[config.mk]
export PLATFORM = asap7
export DESIGN_NAME = uart_fifo_param
export DESIGN_NICKNAME = d
export VERILOG_FILES = /design/src/rtl/uart_fifo_param.sv
export SDC_FILE = /design/constraint.sdc
export NUM_CORES = 1
export LEC_CHECK = 0
export ABC_AREA = 1
export BUFFER_PORTS_ARGS = -buffer_cell BUFx2_ASAP7_75t_R
export CORE_MARGIN = 1.5
export CORE_UTILIZATION = 25
export CORNER = BC
export CTS_BUF_LIST = BUFx2_ASAP7_75t_R BUFx4_ASAP7_75t_R BUFx8_ASAP7_75t_R
export CTS_CLUSTER_SIZE = 20
export DETAILED_ROUTE_END_ITERATION = 10
export GPL_ROUTABILITY_DRIVEN = 0
export GPL_TIMING_DRIVEN = 0
export SETUP_SLACK_MARGIN = 10.0
export SKIP_LAST_GASP = 1
export SLEW_MARGIN = 25
export SYNTH_ARGS = -nofsm -noshare
export SYNTH_HDL_FRONTEND = slang
export SYNTH_SLANG_ARGS = --single-unit
[constraint.sdc]
# times in ps, capacitances in fF
create_clock -name clk -period 445 [get_ports clk]
set_input_delay 22.25 -clock clk [delete_from_list [all_inputs] [get_ports clk]]
set_output_delay 22.25 -clock clk [all_outputs]
set_load 10 [all_outputs]
[src/rtl/uart_fifo_param.sv]
// uart_fifo_param: memory-mapped UART with TX and RX FIFOs, 16x oversampling.
// Registers: TXD at BASE_ADDR, RXD at BASE_ADDR+4, STAT at BASE_ADDR+8.
// Optional feature: define UART_PARITY_EN to add an even parity bit to every frame.
module uart_fifo_param #(
    parameter logic [31:0] BASE_ADDR  = 32'h40000018,
    parameter int unsigned DATA_BITS  = 8,
    parameter int unsigned CLK_DIV    = 326,
    parameter int unsigned FIFO_DEPTH = 16
) (
    input  logic        clk,
    input  logic        reset,
    input  logic [31:0] Add,
    input  logic        rd,
    input  logic        wr,
    input  logic [31:0] wdata,
    output logic [31:0] rdata,
    input  logic        UART_RXD,
    output logic        UART_TXD,
    output logic        irq
);

    localparam int unsigned AW = $clog2(FIFO_DEPTH);
    localparam int unsigned DW = $clog2(CLK_DIV);
    localparam logic [31:0] TXD_ADDR  = BASE_ADDR;
    localparam logic [31:0] RXD_ADDR  = BASE_ADDR + 32'd4;
    localparam logic [31:0] STAT_ADDR = BASE_ADDR + 32'd8;
    localparam logic [2:0]  LAST_BIT  = 3'(DATA_BITS - 1);

    typedef enum logic [2:0] {StIdle, StStart, StData, StPar, StStop} uart_state_e;

`ifdef UART_PARITY_EN
    localparam uart_state_e AfterData = StPar;
`else
    localparam uart_state_e AfterData = StStop;
`endif

    // ------------------------------------------------------------------
    // Oversample tick generator
    // ------------------------------------------------------------------
    logic [DW-1:0] div_q;
    logic          tick;

    assign tick = (div_q == DW'(CLK_DIV - 1));

    // Free-running divider producing one tick every CLK_DIV cycles
    always_ff @(posedge clk) begin
        if (!reset) begin
            div_q <= '0;
        end else if (tick) begin
            div_q <= '0;
        end else begin
            div_q <= div_q + 1'b1;
        end
    end

    // ------------------------------------------------------------------
    // Bus decode
    // ------------------------------------------------------------------
    logic wr_txd, wr_stat, rd_rxd;

    assign wr_txd  = wr && (Add == TXD_ADDR);
    assign wr_stat = wr && (Add == STAT_ADDR);
    assign rd_rxd  = rd && (Add == RXD_ADDR);

    // Only selected bits of wdata carry meaning; fold the rest away.
    logic unused_wdata;
    assign unused_wdata = ^wdata;

    // ------------------------------------------------------------------
    // TX FIFO
    // ------------------------------------------------------------------
    logic [7:0]  tx_mem [FIFO_DEPTH];
    logic [AW:0] tx_wp_q, tx_rp_q;
    logic        tx_empty, tx_full, tx_push, tx_pop, tx_ovf;
    logic [7:0]  tx_wdata, tx_head;

    assign tx_empty = (tx_wp_q == tx_rp_q);
    assign tx_full  = (tx_wp_q[AW] != tx_rp_q[AW]) && (tx_wp_q[AW-1:0] == tx_rp_q[AW-1:0]);
    assign tx_head  = tx_mem[tx_rp_q[AW-1:0]];
    // A write into a full FIFO still lands if the transmitter pops the same cycle.
    assign tx_push  = wr_txd && (!tx_full || tx_pop);
    assign tx_ovf   = wr_txd && tx_full && !tx_pop;

    // Zero-extend the character to the 8-bit storage width
    always_comb begin
        tx_wdata = '0;
        tx_wdata[DATA_BITS-1:0] = wdata[DATA_BITS-1:0];
    end

    // TX storage write port
    always_ff @(posedge clk) begin
        if (tx_push) begin
            tx_mem[tx_wp_q[AW-1:0]] <= tx_wdata;
        end
    end

    // TX pointers; the extra MSB distinguishes full from empty
    always_ff @(posedge clk) begin
        if (!reset) begin
            tx_wp_q <= '0;
            tx_rp_q <= '0;
        end else begin
            if (tx_push) tx_wp_q <= tx_wp_q + 1'b1;
            if (tx_pop)  tx_rp_q <= tx_rp_q + 1'b1;
        end
    end

    // ------------------------------------------------------------------
    // RX FIFO
    // ------------------------------------------------------------------
    logic [7:0]  rx_mem [FIFO_DEPTH];
    logic [AW:0] rx_wp_q, rx_rp_q;
    logic        rx_empty, rx_full, rx_push, rx_pop, rx_ovf, rx_done;
    logic [7:0]  rx_head;

    assign rx_empty = (rx_wp_q == rx_rp_q);
    assign rx_full  = (rx_wp_q[AW] != rx_rp_q[AW]) && (rx_wp_q[AW-1:0] == rx_rp_q[AW-1:0]);
    assign rx_head  = rx_mem[rx_rp_q[AW-1:0]];
    assign rx_pop   = rd_rxd && !rx_empty;
    assign rx_push  = rx_done && (!rx_full || rx_pop);
    assign rx_ovf   = rx_done && rx_full && !rx_pop;

    // RX storage write port
    logic [7:0] rx_data_q, rx_data_d;

    always_ff @(posedge clk) begin
        if (rx_push) begin
            rx_mem[rx_wp_q[AW-1:0]] <= rx_data_q;
        end
    end

    // RX pointers; the extra MSB distinguishes full from empty
    always_ff @(posedge clk) begin
        if (!reset) begin
            rx_wp_q <= '0;
            rx_rp_q <= '0;
        end else begin
            if (rx_push) rx_wp_q <= rx_wp_q + 1'b1;
            if (rx_pop)  rx_rp_q <= rx_rp_q + 1'b1;
        end
    end

    // ------------------------------------------------------------------
    // RX line synchroniser and receive FSM
    // ------------------------------------------------------------------
    logic        rx_meta, rx_sync;
    uart_state_e rx_state_q, rx_state_d;
    logic [3:0]  rx_cnt_q, rx_cnt_d;
    logic [2:0]  rx_bit_q, rx_bit_d;
    logic        rx_frame_err, rx_par_err;

    // Two-flop synchroniser; resets to the idle (high) line level
    always_ff @(posedge clk) begin
        if (!reset) begin
            rx_meta <= 1'b1;
            rx_sync <= 1'b1;
        end else begin
            rx_meta <= UART_RXD;
            rx_sync <= rx_meta;
        end
    end

    // RX state register
    always_ff @(posedge clk) begin
        if (!reset) begin
            rx_state_q <= StIdle;
            rx_cnt_q   <= '0;
            rx_bit_q   <= '0;
            rx_data_q  <= '0;
        end else begin
            rx_state_q <= rx_state_d;
            rx_cnt_q   <= rx_cnt_d;
            rx_bit_q   <= rx_bit_d;
            rx_data_q  <= rx_data_d;
        end
    end

    // RX next state: every bit sampled at its 8th tick, bit ends after 16 ticks
    always_comb begin
        rx_state_d   = rx_state_q;
        rx_cnt_d     = rx_cnt_q;
        rx_bit_d     = rx_bit_q;
        rx_data_d    = rx_data_q;
        rx_done      = 1'b0;
        rx_frame_err = 1'b0;
        rx_par_err   = 1'b0;
        if (tick) begin
            rx_cnt_d = rx_cnt_q + 4'd1;
            unique case (rx_state_q)
                StIdle: begin
                    rx_cnt_d = '0;
                    if (!rx_sync) begin
                        rx_state_d = StStart;
                        rx_bit_d   = '0;
                        rx_data_d  = '0;
                    end
                end
                StStart: begin
                    // Line back high at mid start bit: treat as a glitch
                    if (rx_cnt_q == 4'd7 && rx_sync) begin
                        rx_state_d = StIdle;
                        rx_cnt_d   = '0;
                    end else if (rx_cnt_q == 4'd15) begin
                        rx_state_d = StData;
                    end
                end
                StData: begin
                    if (rx_cnt_q == 4'd7) begin
                        rx_data_d[rx_bit_q] = rx_sync;
                    end
                    if (rx_cnt_q == 4'd15) begin
                        rx_bit_d = rx_bit_q + 3'd1;
                        if (rx_bit_q == LAST_BIT) rx_state_d = AfterData;
                    end
                end
                StPar: begin
`ifdef UART_PARITY_EN
                    if (rx_cnt_q == 4'd7 && (rx_sync != ^rx_data_q)) begin
                        rx_par_err = 1'b1;
                    end
`endif
                    if (rx_cnt_q == 4'd15) rx_state_d = StStop;
                end
                StStop: begin
                    // Deliver at mid stop bit so the next start edge is caught on time
                    if (rx_cnt_q == 4'd7) begin
                        rx_done      = 1'b1;
                        rx_frame_err = !rx_sync;
                        rx_state_d   = StIdle;
                        rx_cnt_d     = '0;
                    end
                end
                default: begin
                    rx_state_d = StIdle;
                    rx_cnt_d   = '0;
                end
            endcase
        end
    end

    // ------------------------------------------------------------------
    // Transmit FSM
    // ------------------------------------------------------------------
    uart_state_e tx_state_q, tx_state_d;
    logic [3:0]  tx_cnt_q, tx_cnt_d;
    logic [2:0]  tx_bit_q, tx_bit_d;
    logic [7:0]  tx_data_q, tx_data_d;
    logic        tx_busy;

    assign tx_busy = (tx_state_q != StIdle);

    // TX state register
    always_ff @(posedge clk) begin
        if (!reset) begin
            tx_state_q <= StIdle;
            tx_cnt_q   <= '0;
            tx_bit_q   <= '0;
            tx_data_q  <= '0;
        end else begin
            tx_state_q <= tx_state_d;
            tx_cnt_q   <= tx_cnt_d;
            tx_bit_q   <= tx_bit_d;
            tx_data_q  <= tx_data_d;
        end
    end

    // TX next state: frames start on a tick so every bit is exactly 16 ticks
    always_comb begin
        tx_state_d = tx_state_q;
        tx_cnt_d   = tx_cnt_q;
        tx_bit_d   = tx_bit_q;
        tx_data_d  = tx_data_q;
        tx_pop     = 1'b0;
        if (tick) begin
            tx_cnt_d = tx_cnt_q + 4'd1;
            unique case (tx_state_q)
                StIdle: begin
                    tx_cnt_d = '0;
                    if (!tx_empty) begin
                        tx_pop     = 1'b1;
                        tx_data_d  = tx_head;
                        tx_bit_d   = '0;
                        tx_state_d = StStart;
                    end
                end
                StStart: begin
                    if (tx_cnt_q == 4'd15) tx_state_d = StData;
                end
                StData: begin
                    if (tx_cnt_q == 4'd15) begin
                        tx_bit_d = tx_bit_q + 3'd1;
                        if (tx_bit_q == LAST_BIT) tx_state_d = AfterData;
                    end
                end
                StPar: begin
                    if (tx_cnt_q == 4'd15) tx_state_d = StStop;
                end
                StStop: begin
                    // Chain straight into the next start bit when more data waits
                    if (tx_cnt_q == 4'd15) begin
                        if (!tx_empty) begin
                            tx_pop     = 1'b1;
                            tx_data_d  = tx_head;
                            tx_bit_d   = '0;
                            tx_state_d = StStart;
                        end else begin
                            tx_state_d = StIdle;
                        end
                    end
                end
                default: begin
                    tx_state_d = StIdle;
                    tx_cnt_d   = '0;
                end
            endcase
        end
    end

    // Serial line level decoded from the TX state
    always_comb begin
        UART_TXD = 1'b1;
        unique case (tx_state_q)
            StStart: UART_TXD = 1'b0;
            StData:  UART_TXD = tx_data_q[tx_bit_q];
            StPar:   UART_TXD = ^tx_data_q;
            default: UART_TXD = 1'b1;
        endcase
    end

    // ------------------------------------------------------------------
    // Sticky flags, control, status, interrupt
    // ------------------------------------------------------------------
    logic       fe_q, rov_q, tov_q, pe_q;
    logic       fe_d, rov_d, tov_d, pe_d;
    logic [1:0] ctrl_q;
    logic       irq_q;
    logic [31:0] stat;

    // Sticky next state: software clear first so a same-cycle set wins
    always_comb begin
        fe_d  = fe_q;
        rov_d = rov_q;
        tov_d = tov_q;
        pe_d  = pe_q;
        if (wr_stat) begin
            if (wdata[5]) fe_d  = 1'b0;
            if (wdata[6]) rov_d = 1'b0;
            if (wdata[7]) tov_d = 1'b0;
            if (wdata[8]) pe_d  = 1'b0;
        end
        if (rx_frame_err) fe_d  = 1'b1;
        if (rx_ovf)       rov_d = 1'b1;
        if (tx_ovf)       tov_d = 1'b1;
        if (rx_par_err)   pe_d  = 1'b1;
    end

    // Flag, control and interrupt registers
    always_ff @(posedge clk) begin
        if (!reset) begin
            fe_q   <= 1'b0;
            rov_q  <= 1'b0;
            tov_q  <= 1'b0;
            pe_q   <= 1'b0;
            ctrl_q <= '0;
            irq_q  <= 1'b0;
        end else begin
            fe_q   <= fe_d;
            rov_q  <= rov_d;
            tov_q  <= tov_d;
            pe_q   <= pe_d;
            if (wr_stat) ctrl_q <= wdata[17:16];
            irq_q  <= (ctrl_q[0] && !rx_empty) ||
                      (ctrl_q[1] && (fe_q || rov_q || tov_q || pe_q));
        end
    end

    assign irq  = irq_q;
    assign stat = {14'b0, ctrl_q, 7'b0, pe_q, tov_q, rov_q, fe_q,
                   tx_busy, tx_full, tx_empty, rx_full, !rx_empty};

    // Combinational read mux; unmapped or idle bus reads return zero
    always_comb begin
        rdata = '0;
        if (rd) begin
            if (Add == RXD_ADDR) begin
                rdata = {24'b0, (rx_empty ? 8'h00 : rx_head)};
            end else if (Add == STAT_ADDR) begin
                rdata = stat;
            end
        end
    end

endmodule
==> results.md <==
* Run status: complete, no violations
* Final std cells w/o fill at 2979
* Endpoint type of the worst setup path: output pin
* Crit Path Max Fanout at 10
* Row count at 128
* Clock transition at path regs at approximately 12 ps
* Starting Density at between 20% and 30%
* Final WL at about 7500 um
* Tot Pwr at between 0.002 and 0.0025 W
* Pwr dens at approximately 7000 mW/mm^2
* Initial DRT Pass Iterations at 6
* Iter 0 DRT Violations at 399
* Synth top area share at 32.4%
* Synth async-reset ratio at 0%
* Syn Inst Count at about 2500
* DR vias/cell at 7.10
* CP required at approximately 420 ps
* Top cells by count, synth: INVx1, DFFHQNx1, NAND2x1, OAI21x1, NAND3x1
* Clk_skew at 5.73 ps
* Gates resized, CTS repair at 0
* HPWL Detailed at about 5500 um
* Clock sink count at around 340
* CP max-delay cell: DFFHQNx1
* Util after Layout at 27.6%
* Tcrit/Tclk final at around three quarters
* Maxcap violations at 0
* ANT cells at 0
* Worst skew pair latency at 68 ps
* Leakage at 223 nW
* Synth area leader: DFFHQNx1
* Area grow syn2layout at 9.29%
* FF+latch count, synth at roughly 340
* Nets at approximately 2700
* Post-synthesis compound-gate area fraction at between 20 and 30%
* Routed wire per std cell at 2.53 um
* Number of buffers created by CTS at 40
* Longest Clk Path Bufs at 3
* Number of setup violations in the final report at 0
* Xor/xnor share of the synthesized area at 1.70%
* Simple-gate share of the synthesized area at between 20 and 30%
* TritonCTS clock tree: built
* Crit Path Category: reg -> out
* Max Slew Vio Count at 0
* Most common cell in the synthesized netlist: INVx1
* Critical path cell sequence: BUFx2 > INVx1 > BUFx2 > BUFx2 > AO21x1 > AND3x1 > OAI21x1 > NAND2x1 > OAI22x1 > BUFx2
* Post-Place Cells at between 2000 and 3000
* DIE AREA at 0.00143 mm^2
* Worst setup SP type: register
* Via count at 21100
* Synth Flop Type: DFFHQNx1
* Top cell by count, worst path: BUFx2
* Root Buffer: BUFx8
* DRC Markers at 0
* Largest net degree at the start of global routing at 13
* Syn avg cell area at 0.123 um^2
* Slew HR at between 60% and 70%
* Maximum vdd drop at roughly 2.8 mV
* Vias in the first global route at around 19000
* Netlist Area Pre-Place at roughly 300 um^2
* Crit path DAT at ~320 ps
* Adder-Cell Fraction of Synth Area at 0%
* Grt total ovfl at 0
* Sequential element share of the synthesized area at about a third
* Die Span Y at 37.8 um
* Area contributors post-synth: DFFHQNx1, OAI21x1, NAND3x1, NAND2x1, INVx1
* Minimum clock period after layout at 338 ps
* PortBufs at 49
* Cell variety after synth at 38
* Core footprint at 0.00120 mm^2
* Synth Warn # at 1
* Worst-Margin Slew at ~110 ps
* Endpoints failing hold at 0
* IO Pins at about 100
* Setup_tns at 0 ps
* Fraction of layout cells with a size suffix above 1 at ~23%
* Setup Buffers After CTS at 0
* Die W at ~38 um
* CTS H-tree depth at 2
* First-pass GRT wire length at between 10000 and 15000 um
* Largest family of logic cells by synthesized area: simple AND/OR/NAND/NOR gates
* Fmax at about 3 GHz
* Maximum single-stage delay on the critical path at roughly 34 ps
* RSZ-0062 raised after global routing: no
* Post-route ant nets at 0
* Gr usage total at under 10%
* HP Class: in -> reg
[final timing paths]
check	start	endpoint	slack, ps	cells past startpoint
worst min register to register	rx_meta$_SDFF_PN1_	rx_sync$_SDFF_PN1_	29	1
worst min-delay path	wdata[1]	tx_mem[15][1]$_DFFE_PP_	7	4
worst max register to register	rx_wp_q[3]$_SDFFE_PN0P_	rx_mem[14][7]$_DFFE_PP_	141	11
worst max-delay path	register	rdata[3]	107	10
[state kept, by name, summed over array words and instances, names as in the netlist, 2 cells and up, named ones only]
| name | cells |
|---|---|
| tx_rp_q | 5 |
| rx_data_q | 8 |
| div_q | 9 |
| ctrl_q | 2 |
| tx_mem | 128 |
| tx_cnt_q | 4 |
| tx_state_q | 3 |
| rx_wp_q | 5 |
| rx_rp_q | 5 |
| rx_state_q | 3 |
| rx_mem | 128 |
| rx_bit_q | 3 |
| rx_cnt_q | 4 |
| tx_wp_q | 5 |
| tx_bit_q | 3 |
| tx_data_q | 8 |
[layer usage]
metal / vias to the layer above / routed length, um / part of all wire (%) / GRT usage [%]
M3: 999 / 3600 / 48 / 12.4
M7: - / 0 / 0 / 0
M2: 11700 / 3200 / 42 / 15.5
M1: 8248 / - / - / -
M4: 168 / 565 / 7.5 / 1.34
M6: 0 / 0 / 0 / 0
M5: 0 / 179 / 2.4 / 1.13
[cell type report]
type	count	area, um^2
multi-input combinational	1571	174
buffer	186	14.6
clock buffer	64	10.8
inverter	380	16.7
clock inverter	8	0.539
tap	321	9.36
timing repair buffer	90	6.56
sequential	337	98.3
fill	5391	870
tie	22	0.962
[cell usage in the layout (no fill, tap or decap), types with 8 or more instances in the layout]
cell type,netlist,routed
AND2x2,45,45
AND3x1,55,55
AO21x1,181,181
AO221x1,9,9
AOI21x1,47,47
BUFx2,154,248
BUFx3,17,17
BUFx8,0,60
DFFHQNx1,337,337
INVx1,376,376
INVx2,3,8
NAND2x1,336,336
NAND3x1,231,231
NOR2x1,105,105
OA211x2,9,9
OA21x2,160,160
OAI21x1,320,320
TIELOx1,1,22
XNOR2x2,9,9
XOR2x2,22,22
[where the power goes]
group	switching, W	internal (W)	total, W
Combinational	0.0000499	0.0000215	0.0000716
Clock	0.000450	0.000623	0.00107
Sequential	0.00000126	0.00114	0.00115
Total	0.000501	0.00179	0.00229
[through the flow]
step | worst slack (ps) | cell area, um^2 | hold WS [ps]
after floorplan | 191 | 304 | 26.7
after global placement | 149 | 317 | 30.8
after detailed placement | 147 | 317 | 30.7
after CTS | 105 | 331 | 0.199
after global routing | 94.7 | 331 | 2.91
final | 107 | 331 | 6.53
[repair_timing]
| item | in CTS | in global routing |
|---|---|---|
| endpoints found under the setup margin | 0 | 0 |
| hold endpoints to repair | 77 | 0 |
| hold buffers | 41 | 0 |
[worst max-delay path, delay by kind of cell, from the launching register on]
kind	cells	cell delay, ps
flops	1	34
simple gates	2	36
buf+inv	5	127
compound gates	3	44
[cells by family after synthesis]
| group | Yosys count |
|---|---|
| other cells | 1 |
| buf+inv | 566 |
| compound gates | 736 |
| xor+xnor | 32 |
| flops | 337 |
| simple gates | 803 |
(Power assumes the default switching activity.)
